$ cat config.mk
export PLATFORM = asap7
export DESIGN_NAME = avst_pkt_gen
export DESIGN_NICKNAME = d
export VERILOG_FILES = /design/src/rtl/avst_pkt_gen.sv
export SDC_FILE = /design/constraint.sdc
export NUM_CORES = 1
export LEC_CHECK = 0
export BUFFER_PORTS_ARGS = -buffer_cell BUFx2_ASAP7_75t_R
export CAP_MARGIN = 30
export CORE_AREA = 1 1 26.9 27.1
export CORNER = TC
export DETAILED_ROUTE_END_ITERATION = 16
export DIE_AREA = 0 0 27.9 28.1
export PLACE_DENSITY = 0.81
export SYNTH_ARGS = -nofsm -noshare
export SYNTH_HDL_FRONTEND = slang
export SYNTH_SLANG_ARGS = --single-unit
$ cat constraint.sdc
# times in ps, capacitances in fF
create_clock -name clk -period 590 [get_ports clk]
set_clock_uncertainty 15 [all_clocks]
set_input_delay 29.5 -clock clk [delete_from_list [all_inputs] [get_ports clk]]
set_output_delay 29.5 -clock clk [all_outputs]
set_load 3 [all_outputs]
$ cat src/rtl/avst_pkt_gen.sv
// avst_pkt_gen: Avalon-ST packet source.
// On a start pulse, sends cfg_num packets of cfg_len bytes each. Byte k of
// packet p carries (seed + p + k) mod 256, with the first symbol in the MSBs.
// The outputs follow full ready/valid backpressure with a ready latency of 0.
// Optional feature macro: AVST_PKT_GEN_IFG_EN. When it is defined, the source
// inserts IFG idle cycles between packets. When it is undefined, packets are
// sent back-to-back.
module avst_pkt_gen #(
    parameter int DATA_W  = 512,
    parameter int EMPTY_W = 6,
    parameter int CHAN_W  = 128,
    parameter int LEN_W   = 16,
    parameter int CNT_W   = 16,
    parameter int IFG     = 2
) (
    input  logic               clk,
    input  logic               rst_n,
    input  logic               start,
    input  logic [LEN_W-1:0]   cfg_len,
    input  logic [CNT_W-1:0]   cfg_num,
    input  logic [CHAN_W-1:0]  cfg_chan,
    input  logic [7:0]         cfg_seed,
    output logic               busy,
    output logic               done,
    input  logic               avst_out_ready,
    output logic               avst_out_valid,
    output logic               avst_out_startofpacket,
    output logic [DATA_W-1:0]  avst_out_data,
    output logic [EMPTY_W-1:0] avst_out_empty,
    output logic               avst_out_endofpacket,
    output logic [CHAN_W-1:0]  avst_out_channel
);

    localparam int BYTES = DATA_W / 8;

    typedef enum logic [1:0] {
        ST_IDLE,
        ST_SEND,
        ST_GAP
    } state_t;

    state_t             state_q, state_d;
    logic [LEN_W-1:0]   len_q, len_d;     // effective length, never 0
    logic [CNT_W-1:0]   num_q, num_d;
    logic [CHAN_W-1:0]  chan_q, chan_d;
    logic [7:0]         seed_q, seed_d;
    logic [CNT_W-1:0]   pkt_q, pkt_d;     // index of the packet being sent
    logic [LEN_W-1:0]   off_q, off_d;     // byte offset of the current beat
    logic               done_q, done_d;
`ifdef AVST_PKT_GEN_IFG_EN
    logic [15:0]        gap_q, gap_d;     // idle cycles still to insert
`endif

    logic [LEN_W-1:0]   remain;
    logic [LEN_W-1:0]   empty_full;
    logic [CNT_W-1:0]   pkt_next;
    logic               is_eop;
    logic               fire;

    // Per-beat datapath terms. The packet ends on the beat that holds the
    // remaining bytes. Using len-off instead of off+BYTES avoids overflow
    // in the LEN_W-wide arithmetic.
    assign remain     = len_q - off_q;
    assign is_eop     = (remain <= LEN_W'(BYTES));
    assign empty_full = LEN_W'(BYTES) - remain;
    assign pkt_next   = pkt_q + CNT_W'(1);
    assign fire       = avst_out_valid && avst_out_ready;

    assign busy                   = (state_q != ST_IDLE);
    assign done                   = done_q;
    assign avst_out_valid         = (state_q == ST_SEND);
    assign avst_out_startofpacket = avst_out_valid && (off_q == '0);
    assign avst_out_endofpacket   = avst_out_valid && is_eop;
    assign avst_out_empty         = avst_out_endofpacket ? empty_full[EMPTY_W-1:0] : '0;
    assign avst_out_channel       = avst_out_valid ? chan_q : '0;

    // Payload pattern. Byte lanes past the end of the packet are driven to 0.
    always_comb begin
        avst_out_data = '0;
        if (avst_out_valid) begin
            for (int i = 0; i < BYTES; i++) begin
                if (LEN_W'(i) < remain) begin
                    avst_out_data[DATA_W-1-8*i -: 8] =
                        seed_q + pkt_q[7:0] + off_q[7:0] + 8'(i);
                end
            end
        end
    end

    // Next-state logic. The FSM starts runs, advances beats on handshakes
    // and sequences from one packet to the next.
    always_comb begin
        // NOTE: every target gets a hold/default value first, so no path
        // through the case statement can infer a latch.
        state_d = state_q;
        len_d   = len_q;
        num_d   = num_q;
        chan_d  = chan_q;
        seed_d  = seed_q;
        pkt_d   = pkt_q;
        off_d   = off_q;
        done_d  = 1'b0;
`ifdef AVST_PKT_GEN_IFG_EN
        gap_d   = gap_q;
`endif
        case (state_q)
            ST_IDLE: begin
                if (start && (cfg_num != '0)) begin
                    len_d   = (cfg_len == '0) ? LEN_W'(1) : cfg_len;
                    num_d   = cfg_num;
                    chan_d  = cfg_chan;
                    seed_d  = cfg_seed;
                    pkt_d   = '0;
                    off_d   = '0;
                    state_d = ST_SEND;
                end
            end
            ST_SEND: begin
                if (fire) begin
                    if (is_eop) begin
                        pkt_d = pkt_next;
                        off_d = '0;
                        if (pkt_next == num_q) begin
                            state_d = ST_IDLE;
                            done_d  = 1'b1;
                        end else begin
`ifdef AVST_PKT_GEN_IFG_EN
                            state_d = ST_GAP;
                            gap_d   = 16'(IFG - 1);
`else
                            state_d = ST_SEND;
`endif
                        end
                    end else begin
                        off_d = off_q + LEN_W'(BYTES);
                    end
                end
            end
`ifdef AVST_PKT_GEN_IFG_EN
            ST_GAP: begin
                if (gap_q == '0) begin
                    state_d = ST_SEND;
                end else begin
                    gap_d = gap_q - 16'(1);
                end
            end
`endif
            default: state_d = ST_IDLE;
        endcase
    end

    // State and configuration registers. Reset aborts any run in progress.
    always_ff @(posedge clk or negedge rst_n) begin
        if (!rst_n) begin
            state_q <= ST_IDLE;
            len_q   <= '0;
            num_q   <= '0;
            chan_q  <= '0;
            seed_q  <= '0;
            pkt_q   <= '0;
            off_q   <= '0;
            done_q  <= 1'b0;
`ifdef AVST_PKT_GEN_IFG_EN
            gap_q   <= '0;
`endif
        end else begin
            // NOTE: non-blocking assignments, so every flop samples the
            // values from before the edge, whatever the statement order.
            state_q <= state_d;
            len_q   <= len_d;
            num_q   <= num_d;
            chan_q  <= chan_d;
            seed_q  <= seed_d;
            pkt_q   <= pkt_d;
            off_q   <= off_d;
            done_q  <= done_d;
`ifdef AVST_PKT_GEN_IFG_EN
            gap_q   <= gap_d;
`endif
        end
    end

endmodule

$ cat asap7_excerpts/config.mk
# Excerpt of asap7/config.mk
# The design's config.mk overrides what is set with ?=.
export DONT_USE_CELLS          = *x1p*_ASAP7* *xp*_ASAP7*
export DONT_USE_CELLS          += SDF* ICG*
export PLACE_DENSITY ?= 0.60
export MIN_ROUTING_LAYER       ?= M2
export MIN_CLK_ROUTING_LAYER   ?= M4
export MAX_ROUTING_LAYER       ?= M7
$ cat asap7_excerpts/tech.lef
# Excerpt of asap7/lef/asap7_tech_1x_201209.lef
LAYER M1
  TYPE ROUTING ;
  DIRECTION VERTICAL ;
  PITCH 0.036 ;
  WIDTH 0.018 ;
END M1
LAYER M2
  TYPE ROUTING ;
  DIRECTION HORIZONTAL ;
  WIDTH 0.018 ;
  PITCH 0.045 0.036 ;
END M2
LAYER M3
  TYPE ROUTING ;
  DIRECTION VERTICAL ;
  PITCH 0.036 ;
  WIDTH 0.018 ;
END M3
LAYER M4
  TYPE ROUTING ;
  DIRECTION HORIZONTAL ;
  PITCH 0.048 ;
  WIDTH 0.024 ;
END M4
LAYER M5
  TYPE ROUTING ;
  DIRECTION VERTICAL ;
  PITCH 0.048 ;
  WIDTH 0.024 ;
END M5
LAYER M6
  TYPE ROUTING ;
  DIRECTION HORIZONTAL ;
  PITCH 0.064 ;
  WIDTH 0.032 ;
END M6
LAYER M7
  TYPE ROUTING ;
  DIRECTION VERTICAL ;
  PITCH 0.064 ;
  WIDTH 0.032 ;
  TYPE ROUTING ;
  DIRECTION VERTICAL ;
END M7
# Excerpt of asap7/lef/asap7sc7p5t_28_R_1x_220121a.lef
SITE asap7sc7p5t
  CLASS CORE ;
  SIZE 0.054 BY 0.270 ;
END asap7sc7p5t
$ cat asap7_excerpts/setRC.tcl
# Excerpt of asap7/setRC.tcl
# kohm/um and fF/um, for estimates until the routed wires are extracted.
set_layer_rc -layer M2 -resistance 4.62311E-02 -capacitance 1.84542E-01
set_layer_rc -layer M3 -resistance 3.63251E-02 -capacitance 1.53955E-01
set_layer_rc -layer M4 -resistance 2.03083E-02 -capacitance 1.89434E-01
set_layer_rc -layer M5 -resistance 1.93005E-02 -capacitance 1.71593E-01
set_layer_rc -layer M6 -resistance 1.18619E-02 -capacitance 1.76146E-01
set_layer_rc -layer M7 -resistance 1.25311E-02 -capacitance 1.47030E-01
set_wire_rc -signal -resistance 3.23151E-02 -capacitance 1.73323E-01
set_wire_rc -clock -resistance 5.13971E-02 -capacitance 1.44549E-01
$ cat asap7_excerpts/cells.lib
/* Excerpt of the cell library that the flow read, with its values unchanged. It holds, for a
   selection of cell families, the type with the most total area after synthesis of run 1. It also
   covers part of the worst setup path after layout of run 1. Some of that path's arcs have their
   delay table, in full. The other tables are samples, cut to their first index points. Units and
   nominal conditions, the same in each file, are given once. Everything else is left out. */
/* asap7/lib/NLDM/asap7sc7p5t_OA_RVT_TT_nldm_211120.lib.gz */
library (asap7sc7p5t_OA_RVT_TT_nldm_211120) {
  delay_model : table_lookup;
  capacitive_load_unit (1,ff);
  leakage_power_unit : "1pW";
  time_unit : "1ps";
  voltage_unit : "1V";
  nom_temperature : 25;
  nom_voltage : 0.7;
  operating_conditions (PVT_0P7V_25C) {
    process : 1;
    temperature : 25;
    voltage : 0.7;
  }
  cell (OA21x2_ASAP7_75t_R) {
    area : 0.10206;
    leakage_power () {
      value : 177.822;
    }
    pin (Y) {
      direction : output;
      function : "(A1 * B) + (A2 * B)";
      max_capacitance : 92.16;
    }
    pin (A1) {
      direction : input;
      capacitance : 0.554684;
    }
    pin (A2) {
      direction : input;
      capacitance : 0.584891;
    }
    pin (B) {
      direction : input;
      capacitance : 0.572654;
    }
  }
}
/* asap7/lib/NLDM/asap7sc7p5t_SEQ_RVT_TT_nldm_220123.lib */
library (asap7sc7p5t_SEQ_RVT_TT_nldm_220123) {
  power_lut_template (passive_power_template_7x1) {
    variable_1 : input_transition_time;
  }
  cell (DFFASRHQNx1_ASAP7_75t_R) {
    area : 0.37908;
    leakage_power () {
      value : 288.555;
    }
    pin (QN) {
      direction : output;
      function : "IQN";
      max_capacitance : 46.08;
    }
    pin (CLK) {
      direction : input;
      capacitance : 0.462899;
      internal_power () {
        when : "(!D * !RESETN * !SETN * !QN)";
        rise_power (passive_power_template_7x1) {
          index_1 ("5, 10, 20");
          values ( \
            "0.267014, 0.264108, 0.259228" \
          );
        }
      }
    }
    pin (D) {
      direction : input;
      capacitance : 0.561679;
    }
    pin (RESETN) {
      direction : input;
      capacitance : 0.73979;
    }
    pin (SETN) {
      direction : input;
      capacitance : 1.07945;
    }
    ff (IQN,IQNN) {
      clear : "!SETN";
      clocked_on : "CLK";
      next_state : "!D";
      preset : "!RESETN";
    }
  }
}
/* asap7/lib/NLDM/asap7sc7p5t_SIMPLE_RVT_TT_nldm_211120.lib.gz */
library (asap7sc7p5t_SIMPLE_RVT_TT_nldm_211120) {
  lu_table_template (delay_template_7x7_x1) {
    variable_1 : input_net_transition;
    variable_2 : total_output_net_capacitance;
  }
  power_lut_template (power_template_7x7_x1) {
    variable_1 : input_transition_time;
    variable_2 : total_output_net_capacitance;
  }
  cell (AND2x2_ASAP7_75t_R) {
    area : 0.08748;
    pin (Y) {
      direction : output;
      function : "(A * B)";
      max_capacitance : 92.16;
      timing () {
        related_pin : "A";
        timing_sense : positive_unate;
        timing_type : combinational;
        cell_fall (delay_template_7x7_x1) {
          index_1 ("5, 10, 20, 40, 80, 160, 320");
          index_2 ("1.44, 2.88, 5.76, 11.52, 23.04, 46.08, 92.16");
          values ( \
            "19.9919, 23.1239, 28.4419, 38.1415, 57.0317, 94.551, 169.473", \
            "21.725, 24.9537, 30.1952, 40.002, 58.8645, 96.4032, 171.287", \
            "25.4196, 28.5315, 33.8085, 43.554, 62.4467, 99.9708, 174.893", \
            "32.0602, 35.2617, 40.5906, 50.3558, 69.2527, 106.786, 181.715", \
            "42.0096, 45.4473, 51.0381, 60.9304, 79.8153, 117.313, 192.227", \
            "56.0245, 59.8294, 65.762, 75.786, 94.7709, 132.358, 207.182", \
            "75.3548, 79.7091, 86.2756, 96.7841, 115.751, 153.2, 228.1" \
          );
        }
      }
    }
    pin (A) {
      direction : input;
      capacitance : 0.483326;
    }
    pin (B) {
      direction : input;
      capacitance : 0.526322;
    }
  }
  cell (NOR2x1_ASAP7_75t_R) {
    area : 0.08748;
    leakage_power () {
      value : 82.0628;
    }
    pin (Y) {
      direction : output;
      function : "(!A * !B)";
      max_capacitance : 46.08;
      internal_power () {
        related_pin : "B";
        rise_power (power_template_7x7_x1) {
          index_1 ("5, 10");
          index_2 ("0.72, 1.44");
          values ( \
            "0.228081, 0.232551", \
            "0.22085, 0.227728" \
          );
        }
      }
    }
    pin (A) {
      direction : input;
      capacitance : 1.00136;
    }
    pin (B) {
      direction : input;
      capacitance : 1.01718;
    }
  }
  cell (OR4x2_ASAP7_75t_R) {
    area : 0.11664;
    pin (Y) {
      direction : output;
      function : "(A) + (B) + (C) + (D)";
      max_capacitance : 92.16;
      timing () {
        related_pin : "C";
        timing_sense : positive_unate;
        timing_type : combinational;
        cell_fall (delay_template_7x7_x1) {
          index_1 ("5, 10, 20, 40, 80, 160, 320");
          index_2 ("1.44, 2.88, 5.76, 11.52, 23.04, 46.08, 92.16");
          values ( \
            "44.7413, 49.4494, 56.8779, 68.85, 89.5231, 127.888, 203.012", \
            "45.8461, 50.5605, 57.9563, 69.9492, 90.625, 128.997, 204.112", \
            "47.8469, 52.5477, 59.9689, 71.9651, 92.6426, 131.021, 206.156", \
            "51.6938, 56.399, 63.8025, 75.8111, 96.4744, 134.856, 209.976", \
            "58.6357, 63.4985, 71.0596, 83.1604, 103.912, 142.257, 217.397", \
            "69.1344, 74.1468, 81.9923, 94.4031, 115.527, 154.261, 229.471", \
            "85.9648, 91.3487, 99.5833, 112.574, 134.022, 172.977, 248.515" \
          );
        }
      }
    }
    pin (A) {
      direction : input;
      capacitance : 0.594252;
    }
    pin (B) {
      direction : input;
      capacitance : 0.551577;
    }
    pin (C) {
      direction : input;
      capacitance : 0.548324;
    }
    pin (D) {
      direction : input;
      capacitance : 0.565738;
    }
  }
}
Word-level counts from Yosys, hierarchy flattened:

Cells that the tools add are included.

* word-level logic and storage cells: 245
* input port bits: 172
* bits in registers: 203

* muxes and demuxes: 84
* reduce and logical (&&, ||, !) cells: 14
* equality and inequality tests: 5
* order comparisons: 65
* add/subtract/negate cells: 69

Operators by type and width (number)
* $lt 6x16->1 const A: 32
* $mux 512: 1
* $mux 8: 64
* $add 8x6->8 const B: 32
* $lt 5x16->1 const A: 16
* $add 8x5->8 const B: 16
* $lt 4x16->1 const A: 8
* $mux 128: 1
* $mux 16: 6
* $add 8x4->8 const B: 8
* $lt 3x16->1 const A: 4
* $pmux 16 s2: 2
* $add 8x3->8 const B: 4
* $logic_not 16->1: 2
* $lt 1x16->1 const A: 2
* $lt 2x16->1 const A: 2
* $add 16x1->16 const B: 1
* $add 16x7->16 const B: 1
* $add 8x2->8 const B: 2
* $add 8x8->8: 2
* $eq 16x16->1: 1
* $le 16x7->1 const B: 1
* $reduce_bool 16->1: 1
* $sub 16x16->16: 1
* 15 further kinds: 27

Logic depth before layout (Yosys ltp):

Gate-level depths: netlist of run 1.

* depth after elaboration: 6
* gate-level depth with buffers: 15

Least setup slack after synthesis of run 1:

OpenSTA, ideal clock, no wires.

* kind: register -> output
* start point: register pkt_q[6]
* end point: output port avst_out_data[110]
* path buffers: 3
* data required time: 545.5 ps
* arrival time: 496.7 ps
* setup slack: 48.8 ps
* cell stages (with the launch flop): 12
* cells stage by stage: DFFASRHQNx1 INVx1 FAx1 INVx1 OR3x1 AOI22x1 OR5x1 BUFx2 BUFx2 BUFx2 OR3x1 OA211x2

* longest elaborated chain between the ends: 5

Ends and longest elaborated chain
* start: declaration: RTL line 47 `logic [CNT_W-1:0] pkt_q, pkt_d;`
* start signal: assignment: RTL line 174 `pkt_q <= pkt_d;`
* $add 8x8->8 (2 in series): RTL line 84 `seed_q + pkt_q[7:0] + off_q[7:0] + 8'(i);`
* $add 8x6->8: RTL line 84
* $mux 8: RTL line 82 `if (LEN_W'(i) < remain) begin`
* $mux 512: RTL line 80 `if (avst_out_valid) begin`
* end: declaration: RTL line 28 `output logic [DATA_W-1:0] avst_out_data,`

Every way passes these cells.

Worst setup path in the final report of run 1:

* start point: register off_q[9]
* end point: output port avst_out_data[133]

* longest elaborated chain between the ends: 4

Ends and longest elaborated chain
* start: declaration: RTL line 48 `logic [LEN_W-1:0] off_q, off_d;`
* start signal: assignment: RTL line 161 `off_q <= '0;`
* start signal: assignment: RTL line 175 `off_q <= off_d;`
* $sub 16x16->16: RTL line 63 `assign remain = len_q - off_q;`
* $lt 6x16->1: RTL line 82
* $mux 8: RTL line 82
* $mux 512: RTL line 80

Every way passes these cells.

The excerpt's cells in the synthesized netlist of run 1:

Instances and area
* DFFASRHQNx1: number 196, total area 74.300 µm²
* NOR2x1: number 347, total area 30.356 µm²
* OA21x2: number 249, total area 25.413 µm²
* AND2x2: number 148, total area 12.947 µm²
* types not in the excerpt (35): number 1305, total area 129.529 µm²
* all cells: number 2245, total area 272.544 µm²

Cell delays on the worst setup path of the routed design of run 1:

With extracted wires. A load is pins plus wire; the timer also models wire resistance, so a delay can differ from the table's value at that load.

* kind: register -> output
* launch clock arrival: 80.6 ps

Arcs
* DFFASRHQNx1: timing arc CLK->QN, transitions rise->fall, input wire delay 0.0 ps, input transition 17.1 ps, fanout 1, load capacitance 1.46 fF, arc delay 62.3 ps
* BUFx6f: timing arc A->Y, transitions fall->fall, input wire delay 0.1 ps, input transition 27.8 ps, fanout 7, load capacitance 6.99 fF, arc delay 26.2 ps
* XNOR2x1: timing arc A->Y, transitions fall->fall, input wire delay 1.4 ps, input transition 14.5 ps, fanout 2, load capacitance 1.36 fF, arc delay 22.8 ps
* AND2x2: timing arc A->Y, transitions fall->fall, input wire delay 0.1 ps, input transition 19.5 ps, fanout 2, load capacitance 1.32 fF, arc delay 24.9 ps
* AO32x1: timing arc A2->Y, transitions fall->fall, input wire delay 0.1 ps, input transition 9.6 ps, fanout 3, load capacitance 2.32 fF, arc delay 36.0 ps
* AO21x1: timing arc A2->Y, transitions fall->fall, input wire delay 0.2 ps, input transition 22.9 ps, fanout 1, load capacitance 1.04 fF, arc delay 25.4 ps
* XOR2x2: timing arc A->Y, transitions fall->fall, input wire delay 0.1 ps, input transition 12.0 ps, fanout 1, load capacitance 0.64 fF, arc delay 26.2 ps
* OR5x1: timing arc A->Y, transitions fall->fall, input wire delay 0.0 ps, input transition 9.1 ps, fanout 2, load capacitance 1.56 fF, arc delay 42.6 ps
* OR4x2: timing arc C->Y, transitions fall->fall, input wire delay 0.2 ps, input transition 22.7 ps, fanout 4, load capacitance 5.43 fF, arc delay 59.1 ps
* BUFx6f: timing arc A->Y, transitions fall->fall, input wire delay 1.0 ps, input transition 33.0 ps, fanout 6, load capacitance 5.29 fF, arc delay 26.9 ps
* OA21x2: timing arc A2->Y, transitions fall->fall, input wire delay 0.4 ps, input transition 11.8 ps, fanout 3, load capacitance 6.18 fF, arc delay 34.8 ps
* BUFx6f: timing arc A->Y, transitions fall->fall, input wire delay 1.6 ps, input transition 30.0 ps, fanout 6, load capacitance 11.82 fF, arc delay 28.8 ps
* BUFx6f: timing arc A->Y, transitions fall->fall, input wire delay 3.7 ps, input transition 23.2 ps, fanout 1, load capacitance 2.84 fF, arc delay 22.1 ps
* BUFx12f: timing arc A->Y, transitions fall->fall, input wire delay 0.5 ps, input transition 8.5 ps, fanout 5, load capacitance 5.63 fF, arc delay 17.1 ps
* OA22x2: timing arc B2->Y, transitions fall->fall, input wire delay 1.4 ps, input transition 9.8 ps, fanout 1, load capacitance 1.55 fF, arc delay 27.7 ps
* BUFx6f: timing arc A->Y, transitions fall->fall, input wire delay 0.2 ps, input transition 13.6 ps, fanout 1, load capacitance 4.09 fF, arc delay 19.6 ps

* arrival time: 595.0 ps
* data required time: 545.5 ps
* setup slack: -49.5 ps

==> flow_metrics.env, run 1 <==
export IMPL_clk_pin_slew_ps=25
export IMPL_worstMarginPinSlew_ps=198
export IMPL_place_hpwl_mm=8.62
export IMPL_netlist_instances=2245
export IMPL_fp_row_count=96
export IMPL_period_share_pct=108
export IMPL_cts_num_sinks=196
export IMPL_cp_slowest_cell="DFFASRHQNx1"
export IMPL_clk_latency_ps=83
export IMPL_cts_tree="done"
export IMPL_area_growth_pct=64.2
export IMPL_vias=33000
export IMPL_min_period_ps=640
export IMPL_max_slew_margin_pct=38.0
export IMPL_dieArea_um2=784
export IMPL_yosysTopAreaCell="DFFASRHQNx1"
export IMPL_synth_common_cells="NOR2x1 (347), OA21x2 (249), AO21x1 (239)"
export IMPL_final_nets=4060
export IMPL_holdCritPathClass="in2async"
export IMPL_core_area_um2=670
export IMPL_p_total_mw=8.62
export IMPL_fin_ws_ps=-49.5
export IMPL_fin_cells=4139
export IMPL_grt_first_pass_wirelength_mm=18.1
export IMPL_ys_ff_latch=196
export IMPL_die_height_um=28.1
export IMPL_cts_buffers=17
export IMPL_h_tree_depth=4
export IMPL_pre_cts_ws_ps=-11.1
export IMPL_grtUsagem2_pct=35.9
export IMPL_initial_core_util_pct=40.7
export IMPL_yosys_cell_types_count=39
export IMPL_wl_per_cell_um=3.44
export IMPL_cp_num_buf_inv=6
export IMPL_p_leak_nw=419
export IMPL_ioPinCount=823
export IMPL_top_usage_layer="M3"
export IMPL_cp_cell_sequence="BUFx6f > XNOR2x1 > AND2x2 > AO32x1 > AO21x1 > XOR2x2 > OR5x1 > OR4x2 > BUFx6f > OA21x2 > BUFx6f > BUFx6f > BUFx12f > OA22x2 > BUFx6f"
export IMPL_grt_use_total_pct=19.3
export IMPL_grt_m3_usage_pct=38.6
export IMPL_synth_main_ff_cell="DFFASRHQNx1"
export IMPL_grt_setup_unrepaired="yes"
export IMPL_cp_data_arrival_time_ps=595
export IMPL_fp_dieW_um=27.9
export IMPL_hold_violations=0
export IMPL_grt_start_max_net_pins=130
export IMPL_place_congestion=0.633
export IMPL_max_cap_violations=0
export IMPL_cts_buffer_depth=2
export IMPL_worstPathRequired_ps=546
export IMPL_synth_area_um2=273
export IMPL_drc=0
export IMPL_placedCellCount=3364
export IMPL_synth_async_reset_ratio_pct=100
export IMPL_drt_iter0_markers=803
export IMPL_synth_most_common_cell="NOR2x1"
export IMPL_finish_utilization_pct=66.7
export IMPL_viasPerCell=7.98
export IMPL_ant_nets=0
export IMPL_grt_pass1_vias=27900
export IMPL_slowest_delay_ps=62
export IMPL_dr_pass1_iters=4
export IMPL_setup_viol=494
export IMPL_peakVddDrop_mv=13.5
export IMPL_start_kind="register"
export IMPL_m4_usage_pct=10.7
export IMPL_ys_seq_area_share_pct=27.3
export IMPL_yosys_warnings=1
export IMPL_cts_root_buf="BUFx8"
export IMPL_p_per_area_mw_per_mm2=19300
export IMPL_synthTopCellsByArea="DFFASRHQNx1 (27%), NOR2x1 (11%), OA21x2 (9.3%)"
export IMPL_crit_top_cell="BUFx6f"
export IMPL_gr_total_overflow=0
export IMPL_routed_wl_mm=14.2
export IMPL_cp_top_family="buffers and inverters"
export IMPL_finalMaxSlewViolations=0
export IMPL_max_freq_mhz=1560
export IMPL_port_buffers=822
export IMPL_syn_avg_cell_area_um2=0.121
export IMPL_critPathCaptureType="primary output"
export IMPL_crit_type="reg2out"
export IMPL_violations="setup timing"
export IMPL_timing_hold_ws_ps=0.310
export IMPL_final_layout_size_suffix_gt1_share_pct=62.6
export IMPL_synth_top_area_share_pct=27.3
export IMPL_status="complete, but fails checks"
export IMPL_critical_path_max_fanout=7
export IMPL_antenna_cells=0
-- state kept, by name, indices dropped and copies added, names as in the netlist --
name	cells
pkt_q	16
seed_q	8
len_q	16
state_q	1
done	1
chan_q	128
off_q	10
num_q	16
-- path summary, 6_finish.rpt --
| path | from | endpoint | slack, ps | depth (start not counted) |
|---|---|---|---|---|
| worst max-delay path | off_q[9] | avst_out_data[133] | -50 | 15 |
| worst min register to register | pkt_q[15] | pkt_q[15] | 54 | 1 |
| worst min-delay path | rst_n | chan_q[8] | 0.3 | 5 |
| min in group clk | cfg_chan[82] | chan_q[82] | 2 | 5 |
| worst max register to register | off_q[9] | pkt_q[3] | 64 | 11 |
| max in group asynchronous | rst_n | chan_q[6] | 476 | 5 |
-- timing repair --
action	CTS	global route
hold endpoints to repair	238	0
setup buffers	58	61
pin swaps	52	132
cloned	36	20
hold buffers	572	0
endpoints found under the setup margin	514	513
-- area by class of cell --
cell class | count | area, um^2
clock buffer | 17 | 5.31
clock inverter | 15 | 4.45
fill | 2494 | 223
inverter | 73 | 3.38
multi-input combinational | 1767 | 184
sequential | 196 | 74.3
tap | 241 | 7.03
tie | 196 | 8.57
timing repair buffer | 1634 | 161
-- logic make-up (layout without fill, tap and decap cells) --
logic type	count (synthesis)	after routing	synth area share [%]
simple gates	942	944	30.9
compound gates	622	625	23.1
buf+inv	286	1739	7.03
flops	196	196	27.3
xor+xnor	190	190	11.2
fa+ha+maj	8	8	0.465
other cells	1	196	0.0160
-- where the power goes --
| group | internal [mW] | total (mW) | switching (mW) | leakage (nW) |
|---|---|---|---|---|
| Sequential | 0.530 | 0.681 | 0.151 | 32.7 |
| Clock | 0.225 | 0.452 | 0.227 | 12.5 |
| Combinational | 3.96 | 7.48 | 3.53 | 374 |
-- placed cells by master, fill, tap and decap left out, drive strengths merged, types with 3 or more instances in the layout --
master,n
BUF,1651
MAJ,5
XNOR2,153
OR4,26
AOI21,22
OAI21,27
DFFASRHQN,196
NOR2,347
OA211,57
OR2,44
AO32,4
INV,79
OA22,5
AOI211,3
OR3,71
FA,3
AO221,6
CKINVDC,9
XOR2,37
OA21,249
AND2,149
OR5,19
NAND3,3
TIEHI,196
OA31,6
AND3,186
AO21,239
AO22,3
NAND2,68
AND4,27
-- metrics by stage --
step	TNS, ps	cell area [um^2]
after floorplan	0	281
after global placement	-106	340
after detailed placement	-117	340
after CTS	-10265	419
after global routing	-16871	447
final	-12780	447
-- metal layers --
metal,share of wire (%),routed length (um)
M7,0.22,31
M6,0.39,55
M5,8.8,1260
M4,19,2660
M3,47,6620
M2,25,3600
-- worst register-to-register path, delay by kind of cell (launching register included) --
kind	cells	stage delay [ps]
AO/OA/AOI/OAI	4	197
AND/OR/NAND/NOR	3	140
flip-flops	1	62
buffers and inverters	2	51
XOR/XNOR	2	51
No activity file was read; power rests on OpenSTA's default activity.
==> run 2, diff against run 1 <==
Settings changed: CORE_AREA 1 1 26.9 27.1 to default, CORE_MARGIN from default to 1, CORE_UTILIZATION from default to 38, DIE_AREA 0 0 27.9 28.1 to default, PLACE_DENSITY 0.81 to 0.77.
==> run 2 against run 1 <==
The run still ends with setup timing unresolved. Global-route usage is essentially flat. Power grew 3.5%. Largest cell class unchanged. Maximum frequency grew 0.87%. Sequential power is essentially flat. Combinational power grew 4.1%. First-iteration DRC count grew 6.2%.
==> flow_metrics.env, run 2 (synthesized netlist as in run 1, its figures left out) <==
export IMPL_status="complete, but fails checks"
export IMPL_violations="setup timing"
export IMPL_grt_start_max_net_pins=129
export IMPL_grt_first_pass_wirelength_mm=19.3
export IMPL_worstPathRequired_ps=546
export IMPL_peakVddDrop_mv=15.3
export IMPL_min_period_ps=634
export IMPL_place_hpwl_mm=8.81
export IMPL_clk_pin_slew_ps=20
export IMPL_max_slew_margin_pct=13.9
export IMPL_vias=33600
export IMPL_h_tree_depth=4
export IMPL_worstMarginPinSlew_ps=276
export IMPL_holdCritPathClass="in2reg"
export IMPL_p_per_area_mw_per_mm2=19500
export IMPL_ant_nets=0
export IMPL_cts_root_buf="BUFx8"
export IMPL_critPathCaptureType="primary output"
export IMPL_timing_hold_ws_ps=3.42
export IMPL_cp_data_arrival_time_ps=590
export IMPL_top_register="chan_q"
export IMPL_final_cell_mix="BUFx2 (917), BUFx6f (386), NOR2x1 (326), BUFx3 (274), OA21x2 (251)"
export IMPL_fp_dieW_um=28.8
export IMPL_final_layout_size_suffix_gt1_share_pct=62.9
export IMPL_cts_buffer_depth=2
export IMPL_fp_row_count=98
export IMPL_placedCellCount=3388
export IMPL_setup_tns_ps=-10450
export IMPL_antenna_cells=0
export IMPL_dieArea_um2=828
export IMPL_fin_area_um2=457
export IMPL_hold_violations=0
export IMPL_port_buffers=822
export IMPL_core_area_um2=707
export IMPL_pre_cts_ws_ps=19.2
export IMPL_largest_reg_flops=128
export IMPL_max_freq_mhz=1580
export IMPL_ioPinCount=823
export IMPL_fin_cells=4181
export IMPL_max_cap_violations=0
export IMPL_initial_core_util_pct=38.5
export IMPL_grt_setup_unrepaired="yes"
export IMPL_area_growth_pct=67.7
export IMPL_die_height_um=28.8
export IMPL_start_kind="register"
export IMPL_drt_iter0_markers=853
export IMPL_final_nets=4097
export IMPL_drc=0
export IMPL_setup_viol=455
export IMPL_wl_per_cell_um=3.48
export IMPL_hold_path_depth=5
export IMPL_dr_pass1_iters=6
export IMPL_fin_ws_ps=-44.0
export IMPL_clk_latency_ps=83
export IMPL_grt_use_total_pct=19.2
export IMPL_reg2reg_depth=12
export IMPL_viasPerCell=8.03
export IMPL_cts_num_sinks=196
export IMPL_gr_total_overflow=0
export IMPL_mostFrequentLayoutCell="BUFx2"
export IMPL_critical_path_max_fanout=8
export IMPL_grt_pass1_vias=29200
export IMPL_cts_tree="done"
export IMPL_routed_wl_mm=14.6
export IMPL_period_share_pct=107
export IMPL_p_leak_nw=440
export IMPL_finalMaxSlewViolations=0
export IMPL_place_congestion=0.663
export IMPL_cts_buffers=17
export IMPL_place_area_um2=342
export IMPL_crit_type="reg2out"
==> run 2: cell count changes in the layout (fill, tap and decap cells not counted), sizes merged <==
cell | before | now
CKINVDC | 9 | 10
NOR2 | 347 | 348
OA31 | 6 | 3
AND2 | 149 | 148
BUF | 1651 | 1690
OA21 | 249 | 251
OR3 | 71 | 70
INV | 79 | 78
==> run 2: timing repair <==
action	in CTS	in global routing
pin swaps	113	103
cloned	60	4
setup buffers	94	29
hold buffers	584	2
setup endpoints to repair	509	511
endpoints found under the hold margin	275	2
==> run 2: worst paths after layout <==
path | from | end | slack (ps)
max | off_q[9] | avst_out_data[191] | -44
min | cfg_chan[92] | chan_q[92] | 3
max reg2reg | off_q[9] | pkt_q[2] | 46
min reg2reg | pkt_q[15] | pkt_q[15] | 52
max in group asynchronous | rst_n | len_q[4] | 433
min in group asynchronous | rst_n | chan_q[13] | 12
==> run 2: worst max-delay path: stages (launching register included) <==
cell         delay, ps
DFFASRHQNx1         69
BUFx3               30
BUFx3               21
NAND2x1             13
MAJx2               27
AO21x1              21
XNOR2x2             34
OR5x1               51
OR4x2               56
OA31x2              36
BUFx6f              23
BUFx3               20
BUFx12f             20
BUFx12f             22
OA211x2             38
BUFx6f              20
==> run 2: routing by layer <==
| metal | part of all wire, % | track usage [%] | wire length, um | vias up |
|---|---|---|---|---|
| M1 | - | - | - | 10800 |
| M2 | 26 | 36.3 | 3740 | 17300 |
| M3 | 47 | 38.5 | 6780 | 4576 |
| M4 | 19 | 10.7 | 2760 | 928 |
| M5 | 8.4 | 8.93 | 1220 | 40 |
| M6 | 0.23 | 0.275 | 33 | 12 |
| M7 | 0.15 | 0.357 | 22 | - |
==> run 2: where the power goes <==
group | switching (mW) | internal [mW] | total (mW)
logic | 3.60 | 4.19 | 7.79
registers | 0.151 | 0.530 | 0.682
clock network | 0.225 | 0.226 | 0.451
==> run 2: final cells by class <==
cell class                      instances  area, um^2
Timing Repair Buffer                 1673         171
Sequential cell                       196        74.3
Clock buffer                           17        5.31
Tie cell                              196        8.57
Inverter                               73        3.40
Tap cell                              246        7.17
Multi-Input combinational cell       1765         183
Fill cell                            2746         250
Clock inverter                         15        4.65
==> run 2: per-stage QoR <==
step                      utilization, %  total power [mW]
after floorplan                        -              4.64
after global placement              48.4              6.38
after detailed placement            48.4              6.39
after CTS                           63.1              8.37
after global routing                64.6              9.03
final                               64.6              8.92
